<file path="src/rtl/lsu_ctrl.sv">
// lsu_ctrl: single-outstanding load/store sequencer for the RV32I memory stage
module lsu_ctrl #(
    parameter int TIMEOUT = 255
) (
    input  logic        clock,
    input  logic        reset,
    input  logic        mem_valid_i,
    input  logic [1:0]  mem_op_i,
    input  logic [2:0]  mem_funct3_i,
    input  logic [31:0] mem_addr_i,
    input  logic [31:0] mem_wdata_i,
    input  logic        flush_i,
    output logic        stall_o,
    output logic        bus_req_o,
    output logic        bus_we_o,
    output logic [31:0] bus_addr_o,
    output logic [3:0]  bus_be_o,
    output logic [31:0] bus_wdata_o,
    input  logic        bus_ack_i,
    input  logic        bus_err_i,
    input  logic [31:0] bus_rdata_i,
    output logic        load_valid_o,
    output logic [31:0] load_data_o,
    output logic        exc_misaligned_o,
    output logic        exc_access_o
);
    localparam int CW = $clog2(TIMEOUT + 1);

    typedef enum logic [1:0] {IDLE, BUSY, DRAIN, DONE} state_t;

    state_t        state_q, state_d;
    logic [CW-1:0] cnt_q, cnt_d;
    logic          req_q, req_d, we_q, we_d;
    logic [31:0]   addr_q, addr_d, wdata_q, wdata_d, ld_q, ld_d;
    logic [3:0]    be_q, be_d;
    logic          lv_q, lv_d, mis_q, mis_d, acc_q, acc_d;
    logic          load_q, load_d, byte_q, byte_d, half_q, half_d, uns_q, uns_d;
    logic [1:0]    off_q, off_d;

    logic          is_load, is_store, request, sz_byte, sz_half, misaligned, timeout;
    logic [3:0]    be_new;
    logic [31:0]   wdata_new, shifted, ext;

    // request decode, size/alignment and lane formatting for issue and load return
    always_comb begin
        is_load    = mem_op_i == 2'd1;
        is_store   = mem_op_i == 2'd2;
        request    = mem_valid_i & (is_load | is_store) & !flush_i;
        sz_byte    = mem_funct3_i == 3'd0 | (is_load & mem_funct3_i == 3'd4);
        sz_half    = mem_funct3_i == 3'd1 | (is_load & mem_funct3_i == 3'd5);
        misaligned = (sz_half & mem_addr_i[0]) | (!sz_byte & !sz_half & mem_addr_i[1:0] != 2'd0);
        be_new     = sz_byte ? 4'b0001 << mem_addr_i[1:0] : sz_half ? 4'b0011 << mem_addr_i[1:0] : 4'hF;
        wdata_new  = is_load ? 32'd0 : sz_byte ? {4{mem_wdata_i[7:0]}} :
                     sz_half ? {2{mem_wdata_i[15:0]}} : mem_wdata_i;
        shifted    = bus_rdata_i >> {off_q, 3'b000};
        ext        = byte_q ? {{24{!uns_q & shifted[7]}}, shifted[7:0]} :
                     half_q ? {{16{!uns_q & shifted[15]}}, shifted[15:0]} : shifted;
        timeout    = cnt_q == CW'(TIMEOUT);
        stall_o    = !reset & (state_q == BUSY | state_q == DRAIN |
                               (state_q == IDLE & request & !misaligned));
    end

    // next-state and registered-output logic
    always_comb begin
        state_d = state_q;
        cnt_d   = cnt_q;
        req_d   = req_q;
        we_d    = we_q;
        addr_d  = addr_q;
        be_d    = be_q;
        wdata_d = wdata_q;
        ld_d    = ld_q;
        lv_d    = 1'b0;
        mis_d   = 1'b0;
        acc_d   = 1'b0;
        load_d  = load_q;
        byte_d  = byte_q;
        half_d  = half_q;
        uns_d   = uns_q;
        off_d   = off_q;
        case (state_q)
            IDLE: begin
                if (request & misaligned) begin
                    mis_d = 1'b1;
                end else if (request) begin
                    state_d = BUSY;
                    cnt_d   = '0;
                    req_d   = 1'b1;
                    we_d    = is_store;
                    addr_d  = {mem_addr_i[31:2], 2'b00};
                    be_d    = be_new;
                    wdata_d = wdata_new;
                    load_d  = is_load;
                    byte_d  = sz_byte;
                    half_d  = sz_half;
                    uns_d   = is_load & mem_funct3_i[2];
                    off_d   = mem_addr_i[1:0];
                end
            end
            BUSY: begin
                if (bus_ack_i) begin
                    req_d   = 1'b0;
                    state_d = flush_i ? IDLE : DONE;
                    lv_d    = !flush_i & load_q & !bus_err_i;
                    acc_d   = !flush_i & bus_err_i;
                    ld_d    = (!flush_i & load_q & !bus_err_i) ? ext : ld_q;
                end else if (timeout) begin
                    req_d   = 1'b0;
                    state_d = flush_i ? IDLE : DONE;
                    acc_d   = !flush_i;
                end else begin
                    cnt_d   = cnt_q + CW'(1);
                    state_d = flush_i ? DRAIN : BUSY;
                end
            end
            DRAIN: begin
                if (bus_ack_i | timeout) begin
                    req_d   = 1'b0;
                    state_d = IDLE;
                end else begin
                    cnt_d   = cnt_q + CW'(1);
                end
            end
            default: state_d = IDLE;
        endcase
    end

    // state and registered outputs, synchronous active-high reset
    always_ff @(posedge clock) begin
        if (reset) begin
            state_q <= IDLE;
            cnt_q   <= '0;
            req_q   <= 1'b0;
            we_q    <= 1'b0;
            addr_q  <= '0;
            be_q    <= '0;
            wdata_q <= '0;
            ld_q    <= '0;
            lv_q    <= 1'b0;
            mis_q   <= 1'b0;
            acc_q   <= 1'b0;
            load_q  <= 1'b0;
            byte_q  <= 1'b0;
            half_q  <= 1'b0;
            uns_q   <= 1'b0;
            off_q   <= '0;
        end else begin
            state_q <= state_d;
            cnt_q   <= cnt_d;
            req_q   <= req_d;
            we_q    <= we_d;
            addr_q  <= addr_d;
            be_q    <= be_d;
            wdata_q <= wdata_d;
            ld_q    <= ld_d;
            lv_q    <= lv_d;
            mis_q   <= mis_d;
            acc_q   <= acc_d;
            load_q  <= load_d;
            byte_q  <= byte_d;
            half_q  <= half_d;
            uns_q   <= uns_d;
            off_q   <= off_d;
        end
    end

    assign bus_req_o        = req_q;
    assign bus_we_o         = we_q;
    assign bus_addr_o       = addr_q;
    assign bus_be_o         = be_q;
    assign bus_wdata_o      = wdata_q;
    assign load_valid_o     = lv_q;
    assign load_data_o      = ld_q;
    assign exc_misaligned_o = mis_q;
    assign exc_access_o     = acc_q;
endmodule
</file>
<file path="config.mk">
export PLATFORM = asap7
export DESIGN_NAME = lsu_ctrl
export DESIGN_NICKNAME = d
export VERILOG_FILES = /design/src/rtl/lsu_ctrl.sv
export SDC_FILE = /design/constraint.sdc
export NUM_CORES = 1
export LEC_CHECK = 0
export BUFFER_PORTS_ARGS = -buffer_cell BUFx2_ASAP7_75t_R
export CAP_MARGIN = 20
export CORE_MARGIN = 1.2
export CORE_UTILIZATION = 57
export CORNER = TC
export CTS_CLUSTER_DIAMETER = 50
export CTS_CLUSTER_SIZE = 10
export DETAILED_ROUTE_END_ITERATION = 10
export PLACE_DENSITY = 0.93
export SYNTH_ARGS = -nofsm -noshare
export SYNTH_HDL_FRONTEND = slang
export SYNTH_SLANG_ARGS = --single-unit
export TNS_END_PERCENT = 10
</file>
<file path="constraint.sdc">
# times in ps, capacitances in fF
create_clock -name clock -period 930 [get_ports clock]
set_input_delay 186 -clock clock [delete_from_list [all_inputs] [get_ports clock]]
set_output_delay 186 -clock clock [all_outputs]
set_load 0.5 [all_outputs]
</file>
<file path="asap7_excerpts/config.mk">
# Excerpt of asap7/config.mk
# The design's config.mk overrides what is set with ?=.
export DONT_USE_CELLS          = *x1p*_ASAP7* *xp*_ASAP7*
export DONT_USE_CELLS          += SDF* ICG*
export IO_PLACER_H             ?= M4
export IO_PLACER_V             ?= M5
export PLACE_DENSITY ?= 0.60
export MIN_ROUTING_LAYER       ?= M2
export MIN_CLK_ROUTING_LAYER   ?= M4
export MAX_ROUTING_LAYER       ?= M7
</file>
<file path="asap7_excerpts/tech.lef">
# Excerpt of asap7/lef/asap7_tech_1x_201209.lef
LAYER M1
  TYPE ROUTING ;
  DIRECTION VERTICAL ;
  PITCH 0.036 ;
  WIDTH 0.018 ;
END M1
LAYER M2
  TYPE ROUTING ;
  DIRECTION HORIZONTAL ;
  WIDTH 0.018 ;
  PITCH 0.045 0.036 ;
END M2
LAYER M3
  TYPE ROUTING ;
  DIRECTION VERTICAL ;
  PITCH 0.036 ;
  WIDTH 0.018 ;
END M3
LAYER M4
  TYPE ROUTING ;
  DIRECTION HORIZONTAL ;
  PITCH 0.048 ;
  WIDTH 0.024 ;
END M4
LAYER M5
  TYPE ROUTING ;
  DIRECTION VERTICAL ;
  PITCH 0.048 ;
  WIDTH 0.024 ;
END M5
LAYER M6
  TYPE ROUTING ;
  DIRECTION HORIZONTAL ;
  PITCH 0.064 ;
  WIDTH 0.032 ;
END M6
LAYER M7
  TYPE ROUTING ;
  DIRECTION VERTICAL ;
  PITCH 0.064 ;
  WIDTH 0.032 ;
  TYPE ROUTING ;
  DIRECTION VERTICAL ;
END M7
# Excerpt of asap7/lef/asap7sc7p5t_28_R_1x_220121a.lef
SITE asap7sc7p5t
  CLASS CORE ;
  SIZE 0.054 BY 0.270 ;
END asap7sc7p5t
</file>
<file path="asap7_excerpts/setRC.tcl">
# Excerpt of asap7/setRC.tcl
# Resistance in kohm and capacitance in fF, per um of wire. Final timing uses extracted values instead.
set_layer_rc -layer M2 -resistance 4.62311E-02 -capacitance 1.84542E-01
set_layer_rc -layer M3 -resistance 3.63251E-02 -capacitance 1.53955E-01
set_layer_rc -layer M4 -resistance 2.03083E-02 -capacitance 1.89434E-01
set_layer_rc -layer M5 -resistance 1.93005E-02 -capacitance 1.71593E-01
set_layer_rc -layer M6 -resistance 1.18619E-02 -capacitance 1.76146E-01
set_layer_rc -layer M7 -resistance 1.25311E-02 -capacitance 1.47030E-01
set_wire_rc -signal -resistance 3.23151E-02 -capacitance 1.73323E-01
set_wire_rc -clock -resistance 5.13971E-02 -capacitance 1.44549E-01
</file>
<file path="asap7_excerpts/cells.lib">
/* Excerpt of the cell library that the flow read, with its values unchanged. It holds, for a
   selection of cell families, the type with the most instances after synthesis of run 1. It also
   covers part of the worst setup path after synthesis of run 1. Delay tables are given for some
   arcs of that path, cut to the rows and columns near its slews and loads. Where several tables fit
   an arc's edges, the slowest sets its delay; tables that set no delay on this path are left out.
   Units and nominal conditions, the same in each file, are given once. Everything else is left out.
   */
/* asap7/lib/NLDM/asap7sc7p5t_AO_RVT_TT_nldm_211120.lib.gz */
library (asap7sc7p5t_AO_RVT_TT_nldm_211120) {
  delay_model : table_lookup;
  capacitive_load_unit (1,ff);
  leakage_power_unit : "1pW";
  time_unit : "1ps";
  voltage_unit : "1V";
  input_threshold_pct_fall : 50;
  input_threshold_pct_rise : 50;
  nom_temperature : 25;
  nom_voltage : 0.7;
  output_threshold_pct_fall : 50;
  output_threshold_pct_rise : 50;
  slew_lower_threshold_pct_fall : 10;
  slew_lower_threshold_pct_rise : 10;
  slew_upper_threshold_pct_fall : 90;
  slew_upper_threshold_pct_rise : 90;
  operating_conditions (PVT_0P7V_25C) {
    process : 1;
    temperature : 25;
    voltage : 0.7;
  }
  lu_table_template (delay_template_7x7_x1) {
    variable_1 : input_net_transition;
    variable_2 : total_output_net_capacitance;
  }
  cell (AO21x1_ASAP7_75t_R) {
    area : 0.08748;
    leakage_power () {
      value : 121.333;
    }
    pin (Y) {
      direction : output;
      function : "(A1 * A2) + (B)";
      max_capacitance : 46.08;
      timing () {
        related_pin : "B";
        timing_sense : positive_unate;
        timing_type : combinational;
        when : "(!A1 * A2)";
        cell_fall (delay_template_7x7_x1) {
          index_1 ("5, 10, 20");
          index_2 ("1.44, 2.88, 5.76");
          values ( \
            "23.8612, 29.1279, 38.7999", \
            "25.1099, 30.3734, 40.0511", \
            "27.6486, 32.9208, 42.6057" \
          );
        }
      }
    }
    pin (A1) {
      direction : input;
      capacitance : 0.556025;
    }
    pin (A2) {
      direction : input;
      capacitance : 0.57002;
    }
    pin (B) {
      direction : input;
      capacitance : 0.570737;
    }
  }
}
/* asap7/lib/NLDM/asap7sc7p5t_INVBUF_RVT_TT_nldm_220122.lib.gz */
library (asap7sc7p5t_INVBUF_RVT_TT_nldm_211120) {
  lu_table_template (delay_template_7x7_x1) {
    variable_1 : input_net_transition;
    variable_2 : total_output_net_capacitance;
  }
  cell (BUFx3_ASAP7_75t_R) {
    area : 0.08748;
    pin (Y) {
      direction : output;
      function : "A";
      max_capacitance : 92.16;
      timing () {
        related_pin : "A";
        timing_sense : positive_unate;
        timing_type : combinational;
        cell_rise (delay_template_7x7_x1) {
          index_1 ("5, 10");
          index_2 ("2.88, 5.76");
          values ( \
            "17.743, 21.9643", \
            "19.5031, 23.7218" \
          );
        }
      }
    }
    pin (A) {
      direction : input;
      capacitance : 0.62959;
    }
  }
  cell (INVx1_ASAP7_75t_R) {
    area : 0.04374;
    leakage_power () {
      value : 51.1588;
    }
    pin (Y) {
      direction : output;
      function : "!A";
      max_capacitance : 46.08;
    }
    pin (A) {
      direction : input;
      capacitance : 0.619928;
    }
  }
}
/* asap7/lib/NLDM/asap7sc7p5t_OA_RVT_TT_nldm_211120.lib.gz */
library (asap7sc7p5t_OA_RVT_TT_nldm_211120) {
  lu_table_template (delay_template_7x7_x1) {
    variable_1 : input_net_transition;
    variable_2 : total_output_net_capacitance;
  }
  cell (OA211x2_ASAP7_75t_R) {
    area : 0.11664;
    leakage_power () {
      value : 158.446;
    }
    pin (Y) {
      direction : output;
      function : "(A1 * B * C) + (A2 * B * C)";
      max_capacitance : 92.16;
    }
    pin (A1) {
      direction : input;
      capacitance : 0.488092;
    }
    pin (A2) {
      direction : input;
      capacitance : 0.516908;
    }
    pin (B) {
      direction : input;
      capacitance : 0.393812;
    }
    pin (C) {
      direction : input;
      capacitance : 0.404454;
    }
  }
  cell (OA21x2_ASAP7_75t_R) {
    area : 0.10206;
    pin (Y) {
      direction : output;
      function : "(A1 * B) + (A2 * B)";
      max_capacitance : 92.16;
      timing () {
        related_pin : "A2";
        timing_sense : positive_unate;
        timing_type : combinational;
        cell_fall (delay_template_7x7_x1) {
          index_1 ("20, 40");
          index_2 ("1.44, 2.88, 5.76");
          values ( \
            "28.2634, 31.7266, 37.4671", \
            "34.282, 37.7652, 43.53" \
          );
        }
      }
    }
    pin (A1) {
      direction : input;
      capacitance : 0.554684;
    }
    pin (A2) {
      direction : input;
      capacitance : 0.584891;
    }
    pin (B) {
      direction : input;
      capacitance : 0.572654;
    }
  }
}
/* asap7/lib/NLDM/asap7sc7p5t_SEQ_RVT_TT_nldm_220123.lib */
library (asap7sc7p5t_SEQ_RVT_TT_nldm_220123) {
  cell (DFFHQNx1_ASAP7_75t_R) {
    area : 0.2916;
    leakage_power () {
      value : 229.737;
    }
    pin (QN) {
      direction : output;
      function : "IQN";
      max_capacitance : 46.08;
    }
    pin (CLK) {
      direction : input;
      capacitance : 0.474736;
    }
    pin (D) {
      direction : input;
      capacitance : 0.558822;
    }
    ff (IQN,IQNN) {
      clocked_on : "CLK";
      next_state : "!D";
    }
  }
}
/* asap7/lib/NLDM/asap7sc7p5t_SIMPLE_RVT_TT_nldm_211120.lib.gz */
library (asap7sc7p5t_SIMPLE_RVT_TT_nldm_211120) {
  lu_table_template (delay_template_7x7_x1) {
    variable_1 : input_net_transition;
    variable_2 : total_output_net_capacitance;
  }
  cell (AND2x4_ASAP7_75t_R) {
    area : 0.1458;
    pin (Y) {
      direction : output;
      function : "(A * B)";
      max_capacitance : 184.32;
      timing () {
        related_pin : "B";
        timing_sense : positive_unate;
        timing_type : combinational;
        cell_fall (delay_template_7x7_x1) {
          index_1 ("10, 20, 40");
          index_2 ("2.88, 5.76, 11.52");
          values ( \
            "19.9531, 23.0185, 28.2811", \
            "23.5853, 26.6441, 31.7598", \
            "29.9107, 33.0329, 38.357" \
          );
        }
      }
    }
    pin (A) {
      direction : input;
      capacitance : 1.02282;
    }
    pin (B) {
      direction : input;
      capacitance : 0.986417;
    }
  }
  cell (NAND2x1_ASAP7_75t_R) {
    area : 0.08748;
    pin (Y) {
      direction : output;
      function : "(!A) + (!B)";
      max_capacitance : 46.08;
      timing () {
        related_pin : "A";
        timing_sense : negative_unate;
        timing_type : combinational;
        cell_fall (delay_template_7x7_x1) {
          index_1 ("10, 20");
          index_2 ("0.72, 1.44, 2.88");
          values ( \
            "8.81233, 10.9406, 15.108", \
            "10.6367, 13.1409, 17.5877" \
          );
        }
      }
    }
    pin (A) {
      direction : input;
      capacitance : 0.990183;
    }
    pin (B) {
      direction : input;
      capacitance : 0.990331;
    }
  }
}
</file>
======== After elaboration in Yosys (flattened, before gate mapping) ========
Cells that the tools add are included.
storage, ports and cells
  output and inout port bits .............. 106
  word-level logic and storage cells ...... 112
  flip-flop bits (word level) ............. 119
  input port bits ......................... 107
operators by class
  $add $sub $neg .......................... 1
  reductions and logical operators ........ 19
  muxes and demuxes ....................... 30
  bitwise operators ....................... 28
  shift operators ......................... 3
  equal/unequal tests ..................... 15
operators with widths
  operator                                                           number
  32-bit 2-to-1 mux                                                  5
  8-bit 2-to-1 mux                                                   5
  32-bit by 5-bit >> shifter with 32-bit output                      1
  8-bit case mux with 3 select lines                                 1
  1-bit AND                                                          17
  2-bit 2-to-1 mux                                                   7
  2-bit inequality test, second input constant                       5
  3-bit AND reduction                                                3
  8-bit by 1-bit adder with 8-bit output, second input constant      1
  8-bit == test, second input constant                               1
  1-bit 2-to-1 mux                                                   8
  4-bit 2-to-1 mux                                                   2
  1-bit logical NOT                                                  7
  1-bit OR                                                           7
  3-bit == test, second input constant                               2
  2-bit case mux with 3 select lines                                 1
  6-bit AND reduction                                                1
  5-bit AND reduction                                                1
  2-bit by 1-bit == test with 1-bit output, second input constant    2
  2-bit == test, second input constant                               2
  1-bit NOT                                                          4
  2-bit OR reduction                                                 2
  1-bit by 2-bit left shift with 4-bit output, first input constant  1
  2-bit by 2-bit left shift with 4-bit output, first input constant  1
  9 further kinds                                                    9

======== Logic depth before layout (Yosys ltp) ========
Gate-level depths: netlist of run 1.
  depth after elaboration ................. 11
  mapped depth ............................ 8
  gate-level depth less buffers ........... 5

======== Worst setup path before layout of run 1 ========
OpenSTA, ideal clock, no wires.
  kind .................................... input -> output
  from .................................... input port mem_addr_i[1]
  to ...................................... output port stall_o
  data required time ...................... 744.0 ps
  data arrival time ....................... 378.0 ps
  path buffers ............................ 3
  cell stages on the path ................. 8
  slack ................................... 366.0 ps
  cells stage by stage .................... BUFx3 > NAND2x1 > AO21x1 > AO22x2 > BUFx3 > AND2x4 > BUFx2 > OA21x2
between the ends
  longest elaborated chain between the ends .. 7
ends and longest elaborated chain
  item                RTL line  text
  from (decl)         10        input logic [31:0] mem_addr_i,
  2-bit nonzero test  51        misaligned = (sz_half & mem_addr_i[0]) | (!sz_byte & !sz_half & mem_addr_i[1:0] != 2'd0);
  1-bit AND           51
  1-bit OR            51
  1-bit logical NOT   60        (state_q == IDLE & request & !misaligned));
  1-bit AND           60
  1-bit OR            59        stall_o = !reset & (state_q == BUSY | state_q == DRAIN |
  1-bit AND           59
  to (decl)           13        output logic stall_o,
No other way between the ends.

======== Final worst setup path of run 1 ========
  from .................................... input port mem_funct3_i[1]
  to ...................................... output port stall_o
between the ends
  longest elaborated chain between the ends .. 11
  elaborated cells on any way between the ends .. 18
  those cells by class .................... eq/ne: 3; bitwise: 11; reduce/logical: 4
ends and longest elaborated chain
  item                              RTL line  text
  from (decl)                       9         input logic [2:0] mem_funct3_i,
  3-bit == test (on tied branches)  49, 50
  1-bit AND (on tied branches)      49, 50
  1-bit OR (on tied branches)       49, 50
  1-bit logical NOT                 51
  1-bit AND (2 in a row)            51
  1-bit OR *                        51
  1-bit logical NOT *               60
  1-bit AND *                       60
  1-bit OR *                        59
  1-bit AND *                       59
Every way passes the cells marked *; elsewhere a longest branch is shown, timed or not.

======== Use of the excerpt's cells after synthesis of run 1 ========
cells by type
  cell type                      number  area (µm²)
  INVx1                          136     5.949
  DFFHQNx1                       119     34.700
  OA211x2                        70      8.165
  AO21x1                         66      5.774
  OA21x2                         28      2.858
  NAND2x1                        26      2.274
  BUFx3                          8       0.700
  AND2x4                         1       0.146
  types not in the excerpt (30)  309     31.449
  total                          763     92.014

======== Cell delays on the worst setup path before layout of run 1 ========
OpenSTA, ideal clock, no wires.
start of the path
  kind .................................... input -> output
  input arrival ........................... 186.0 ps
arcs
  cell type  arc      edges         input transition (ps)  load capacitance (fF)  arc delay (ps)
  BUFx3      A -> Y   rise -> rise  0.0                    5.35                   19.6
  NAND2x1    A -> Y   rise -> fall  19.8                   0.57                   10.1
  AO21x1     B -> Y   fall -> fall  8.8                    1.51                   25.1
  AO22x2     B1 -> Y  fall -> fall  15.0                   2.01                   30.5
  BUFx3      A -> Y   fall -> fall  13.5                   6.90                   26.9
  AND2x4     B -> Y   fall -> fall  20.0                   4.19                   25.0
  BUFx2      A -> Y   fall -> fall  12.0                   5.24                   28.2
  OA21x2     A2 -> Y  fall -> fall  22.0                   0.50                   26.6
at the end point
  data arrival time ....................... 378.0 ps
  data required time ...................... 744.0 ps
  slack ................................... 366.0 ps

==> results of run 1 <==
state kept, by name, summed over array words and instances (netlist names):
register and flops:
byte_q 1, bus_wdata_o 32, half_q 1, load_valid_o 1
bus_be_o 4, exc_access_o 1, off_q 2, cnt_q 8
load_q 1, bus_req_o 1, uns_q 1, bus_we_o 1
exc_misaligned_o 1, load_data_o 32, bus_addr_o 30, state_q 2
layout by cell type, fill, tap and decap left out, types with 4 or more instances in the layout:
cell	instances
AO22x1	7
OA21x2	28
OR4x1	5
OR2x2	12
OR3x1	43
NAND2x1	26
INVx1	135
AO21x1	66
AO21x2	10
AOI221x1	9
AOI211x1	5
INVx6	4
BUFx24	4
AND2x2	38
BUFx2	210
AND4x1	8
NOR2x1	10
AO32x1	51
DFFHQNx1	119
XNOR2x2	4
BUFx10	19
AND3x1	22
OAI21x1	9
OA211x2	70
kinds of logic (layout without fill, tap and decap cells):
kind of cell    after synthesis  in the layout  synth area share (%)
flops                       119            119                  37.7
simple gates                170            170                  16.9
buf+inv                     203            380                  12.0
compound gates              264            264                  32.3
xor+xnor                      6              6                  1.06
other cells                   1              2                0.0475
metal layers:
layer  global-route usage, %  up-vias  share of wire (%)
M7                         0        -                  0
M6                         0        0                  0
M5                      5.59        0                7.5
M4                      5.89      155                 16
M3                      20.3      723                 44
M2                      24.1     3935                 32
M1                         -     2998                  -
metrics by stage:
step / worst slack [ps] / cells
after floorplan: 366 / 764
after global placement: 329 / 1001
after detailed placement: 325 / 1001
after CTS: 324 / 1033
after global routing: 317 / 1033
final: 322 / 1033
worst min path at each step:
stage | end | startpoint | slack, ps
floorplan | bus_be_o[3] | bus_be_o[3] | 50
detailed placement | bus_be_o[3] | bus_be_o[3] | 54
global placement | bus_be_o[3] | bus_be_o[3] | 53
global route | bus_be_o[3] | bus_be_o[3] | 57
CTS | bus_be_o[3] | bus_be_o[3] | 55
finish | bus_be_o[3] | bus_be_o[3] | 55
power by group through the flow:
stage               Sequential [uW]  Clock, uW  Combinational [uW]
floorplan                       163          0                36.8
global placement                164          0                48.2
detailed placement              164          0                48.5
CTS                             160        208                48.8
global route                    159        214                51.3
finish                          159        209                49.1
area by class of cell:
type | instances | area [um2]
Inverter | 137 | 6.02
Tie cell | 2 | 0.0875
Tap cell | 92 | 2.68
Clock inverter | 7 | 0.714
Multi-Input combinational cell | 440 | 46.2
Timing Repair Buffer | 211 | 15.4
Sequential cell | 119 | 34.7
Fill cell | 719 | 45.3
Clock buffer | 25 | 5.85
==> reports/qor.yml, run 1 <==
switchingPower_uw: 97.8
timing.rr.start: "off_q[1]"
synth_area_um2: 92.0
wl_m4_um: 356
tritoncts: "built"
antenna_cells: 0
final_area_um2: 112
hold_depth: 1
post_cts_resized: 0
whs_ps: 55.4
gp_congestion: 0.582
vias: 7811
grt_overflow: 0
ys_seq_area_share_pct: 37.7
dieArea_um2: 228
drt-m2-wl_um: 697
drive_gt1_share_pct: 43.9
path_cells: "BUFx2, NOR2x1, AO22x2, AND2x4, OA21x2, BUFx2"
rsz0062_at_grt: "no"
die_x_um: 15.1
io_buffers: 210
crit_fanout: 35
synth_warnings: 1
drv_cap: 0
max_slew_margin_pct: 14.3
p_per_area_nw_per_um2: 3740
ant_nets: 0
power_uw: 417
required_ps: 744
arrival_ps: 422
timing.fmax_mhz: 1650
crit_end: "stall_o"
hp-class: "flip-flop to flip-flop"
grt_pass1_wl_um: 3370
final_max_slew_viol_count: 0
clk_path_buf_depth: 2
power_frac_comb_pct: 11.8
h-tree-depth: 4
grt_max_degree: 113
syn_to_final_growth_pct: 21.3
routedWlPerCell_um: 2.12
peakVddDrop_uv: 1660
tightest_slew_ps: 274
end_kind: "output pin"
yosys.area.top_type: "DFFHQNx1"
dpl.hpwl_um: 1580
ys_top_cells_by_area: "DFFHQNx1 38%, OA211x2 8.9%, INVx1 6.5%, AO32x1 6.5%, AO21x1 6.3%"
cpMostUsedCell: "BUFx2"
utilization_pct: 71.1
synth_area_per_cell_um2: 0.121
initial_core_util_pct: 58.6
status: "complete, no violations"
ys_types: 38
min_period_over_period_pct: 65.3
tns_ps: 0
synthArstFlopShare_pct: 0
placed_area_um2: 105
reg2reg_slack_ps: 501
drt-pass1-iter-count: 4
hold_viol_final: 0
ff2ff_path_depth: 5
ys_ff_latch: 119
synth_top_area_share_pct: 37.7
synth_ff_type: "DFFHQNx1"
clock_sinks: 119
routed_via_density: 7.56
clk_pin_slew_ps: 15
clock_power_share_pct: 50.0
coreArea_um2: 157
grt_pass1_vias: 7040
power_frac_seq_pct: 38.2
setup_viol: 0
postCtsSetupBuffers: 0
finClkSkew_ps: 9.00
drt-initial-drc-count: 230
leakage_uw: 0.108
hold_buffers: 0
crit_buf_inv: 2
clock_latency_ps: 87
nets: 1035
synth_common_cells: "136 x INVx1, 119 x DFFHQNx1, 70 x OA211x2"
io_pins: 213
grt_usage_pct: 11.3
cp_num_cells: 6
synth_cells: 763
rows: 46
period_needed_ps: 608
m3WireLength_um: 967
routed_wl_um: 2190
crit_start: "mem_funct3_i[1]"
synth.most_common_cell: "INVx1"
cp_slowest_cell: "AO22x2"
internal_power_uw: 319
cts_buffers: 17
die_y_um: 15.1
cp_top_family: "compound AO/OA/AOI/OAI gates"
crit_type: "primary input to output pin"
power.share.switching_pct: 23.4
remaining_drc_errors: 0
critPathMaxStageDelay_ps: 49
cts-root-buf: "BUFx4"
startpoint_type: "primary input"
timing.rr.end: "load_data_o[8]"
Note: power is estimated with default switching activity, not from simulation.
==> run 2, diff against run 1 <==
--- a/config.mk
+++ b/config.mk
@@ -5,15 +5,16 @@
 export SDC_FILE = /design/constraint.sdc
 export NUM_CORES = 1
 export LEC_CHECK = 0
+export ABC_AREA = 1
 export BUFFER_PORTS_ARGS = -buffer_cell BUFx2_ASAP7_75t_R
 export CAP_MARGIN = 20
 export CORE_MARGIN = 1.2
-export CORE_UTILIZATION = 57
+export CORE_UTILIZATION = 48
 export CORNER = TC
 export CTS_CLUSTER_DIAMETER = 50
 export CTS_CLUSTER_SIZE = 10
 export DETAILED_ROUTE_END_ITERATION = 10
-export PLACE_DENSITY = 0.93
+export PLACE_DENSITY = 0.84
 export SYNTH_ARGS = -nofsm -noshare
 export SYNTH_HDL_FRONTEND = slang
 export SYNTH_SLANG_ARGS = --single-unit
==> constraint.sdc (replaced) <==
# times in ps, capacitances in fF
create_clock -name clock -period 515 [get_ports clock]
set_input_delay 103 -clock clock [delete_from_list [all_inputs] [get_ports clock]]
set_output_delay 103 -clock clock [all_outputs]
set_load 0.5 [all_outputs]
==> run 2 against run 1 <==
Compared with the run above: sequential power rose by 80%; flip-flop and latch count unchanged; design area is 2.4% higher; synthesized area is 0.57% higher; sequential share of layout area shrank 0.73 points; hold slack worse by 15 ps; register-to-register slack got worse by 330 ps; first-iteration DRC count decreased by 23%; clock skew is 4.3 ps lower; largest power group unchanged; highest routed layer unchanged.
==> reports/qor.yml, run 2 <==
post-place-ws_ps: 97.2  # -227 ps
remaining_drc_errors: 0  # unchanged
ys_seq_area_share_pct: 37.5  # -0.21 points
layout_commonest_cell: "BUFx2"
critPathMaxStageDelay_ps: 60  # +10 ps
hold_depth: 3  # +2
ys_top_cells_by_area: "DFFHQNx1 37%, OA21x2 11%, OAI21x1 7.6%, INVx1 6.8%, AOI21x1 6.7%"
synth_ff_type: "DFFHQNx1"
grt_overflow: 0  # unchanged
synth_area_um2: 92.5  # +0.57%
die_y_um: 16.3  # +7.8%
tns_ps: 0  # unchanged
setup_viol: 0  # unchanged
clock_power_share_pct: 47.2  # -2.8 points
drt-initial-drc-count: 177  # -23%
dpl.hpwl_um: 1630  # +3.1%
synth_cells: 777  # +1.8%
use_m2_pct: 21.7  # -2.4 points
timing.fmax_mhz: 2350
synth.most_common_cell: "INVx1"
routed_via_density: 6.64  # -12%
grt_usage_pct: 9.89  # -1.4 points
drt-m2-wl_um: 773  # +11%
cts-root-buf: "BUFx4"
yosys.area.top_type: "DFFHQNx1"
p_per_area_nw_per_um2: 6410  # +72%
io_pins: 213  # unchanged
grt_pass1_vias: 6826  # -3.0%
rsz0062_at_grt: "no"
hp-start: "mem_wdata_i[6]"
timing.rr.start: "state_q[1]"
synth_warnings: 1  # unchanged
rows: 50  # +8.7%
synth_top_area_share_pct: 37.5  # -0.21 points
antenna_cells: 0  # unchanged
gp_congestion: 0.559  # -4.0%
routed_wl_um: 2120  # -3.1%
io_buffers: 210  # unchanged
ys_types: 27  # -29%
period_needed_ps: 426
timing.rr.end: "bus_wdata_o[16]"
synth_common_cells: "144 x INVx1, 119 x DFFHQNx1, 102 x OA21x2"
hold_viol_final: 0  # unchanged
grt_max_degree: 44  # -61%
clk_pin_slew_ps: 17  # +2 ps
clock_sinks: 119  # unchanged
initial_core_util_pct: 49.6  # -9.0 points
reg2reg_slack_ps: 172  # -329 ps
hold_end: "bus_wdata_o[6]"
crit_buf_inv: 4  # +2
min_period_over_period_pct: 82.6
path_cells: "INVx1, NAND2x1, INVx1, NOR2x1, INVx1, OA21x2, BUFx2"
top_usage_layer: "M2"
grt_pass1_wl_um: 3360  # -0.21%
m3WireLength_um: 960  # -0.72%
cts_buffers: 17  # unchanged
tightest_slew_ps: 200  # -74.4 ps
use_m4_pct: 4.34  # -1.5 points
cp_num_cells: 7  # +1
crit_type: "flip-flop to output pin"
post_cts_resized: 0  # unchanged
status: "complete, no violations"
cpMostUsedCell: "INVx1"
postCtsSetupBuffers: 0  # unchanged
power_frac_seq_pct: 39.0  # +0.8 points
ant_nets: 0  # unchanged
hold_buffers: 0  # unchanged
routedWlPerCell_um: 1.96  # -7.5%
vias: 7180  # -8.1%
cp_slowest_cell: "DFFHQNx1"
clk_path_buf_depth: 2  # unchanged
drv_cap: 0  # unchanged
dieArea_um2: 265  # +16%
crit_fanout: 8  # -77%
nets: 1076  # +4.0%
drt-pass1-iter-count: 4  # unchanged
synthArstFlopShare_pct: 0  # unchanged
arrival_ps: 323  # -99 ps
die_x_um: 16.3  # +7.8%
finClkSkew_ps: 4.73  # -4.26 ps
h-tree-depth: 4  # unchanged
synth_area_per_cell_um2: 0.119  # -1.2%
end_kind: "output pin"
final_max_slew_viol_count: 0  # unchanged
peakVddDrop_uv: 2360  # +42%
ys_ff_latch: 119  # unchanged
leakage_uw: 0.112  # +4.4%
power.share.switching_pct: 25.2  # +1.8 points
internal_power_uw: 548  # +72%
syn_to_final_growth_pct: 23.5
wl_m4_um: 262  # -26%
ff2ff_path_depth: 7  # +2
use_m3_pct: 18.4  # -1.9 points
required_ps: 412  # -332 ps
worst_slack_ps: 89.4  # -233 ps
hp-class: "primary input to flip-flop"
max_slew_margin_pct: 37.5  # +23 points
final_cell_mix: "211 x BUFx2, 144 x INVx1, 119 x DFFHQNx1"
drive_gt1_share_pct: 41.0  # -2.9 points
startpoint_type: "flip-flop"
power_frac_comb_pct: 13.8  # +2.0 points
tritoncts: "built"
switchingPower_uw: 185  # +89%
coreArea_um2: 187  # +19%
clock_latency_ps: 83  # -4 ps
cp_top_family: "buffers and inverters"
-- run 2: worst max-delay path by stage --
stage / startpoint / end / slack, ps
after detailed placement: mem_op_i[1] / bus_wdata_o[30] / 97
after floorplan: flush_i / stall_o / 136
final: state_q[0] / stall_o / 89
after CTS: state_q[0] / stall_o / 88
after global placement: mem_op_i[1] / bus_wdata_o[30] / 104
after global routing: state_q[0] / stall_o / 77
-- run 2: layout make-up --
type                            count  area (um2)
Inverter                          144        6.30
Timing Repair Buffer              222        16.5
Tap cell                          100        2.92
Clock buffer                       23        5.07
Fill cell                         962        72.3
Multi-Input combinational cell    463        47.7
Sequential cell                   119        34.7
Clock inverter                      9        1.08
Tie cell                            2      0.0875
-- run 2: metal layers --
metal | part of all wire [%] | vias up
M7 | 0 | -
M6 | 0 | 0
M5 | 5.8 | 0
M4 | 12 | 129
M3 | 45 | 477
M2 | 36 | 3687
M1 | - | 2887
-- run 2: stage by stage --
stage	instances	hold WS [ps]	utilization [%]	power [uW]	cell area, um2
final	1082	40.6	61.3	733	114
after global routing	1082	37.5	61.3	749	114
after CTS	1082	40.0	61.3	735	114
after detailed placement	1050	57.9	58.0	396	108
after global placement	1050	57.9	58.0	395	108
after floorplan	778	53.2	-	369	92.6
-- run 2: cell families (layout without fill, tap and decap cells) --
logic type / Yosys count / count (layout) / share of synthesized area, %
flops: 119 / 119 / 37.5
simple gates: 167 / 167 / 16.2
other cells: 1 / 2 / 0.0473
buf+inv: 194 / 398 / 10.9
compound gates: 292 / 292 / 34.6
xor+xnor: 4 / 4 / 0.693
-- run 2: worst reg2reg max path, stage delays in order (launching register included) --
cell and delay (ps):
DFFHQNx1 64, AND2x2 34, NAND3x1 28, AOI21x1 28, AND2x2 33, NAND2x1 71, BUFx6f 57, OAI21x1 19
-- run 2: power groups by stage --
stage / clock network [uW] / registers (uW) / logic (uW)
after floorplan: 0 / 294 / 74.2
after global placement: 0 / 295 / 100
after detailed placement: 0 / 295 / 101
after CTS: 348 / 286 / 101
after global routing: 357 / 286 / 106
final: 346 / 286 / 101
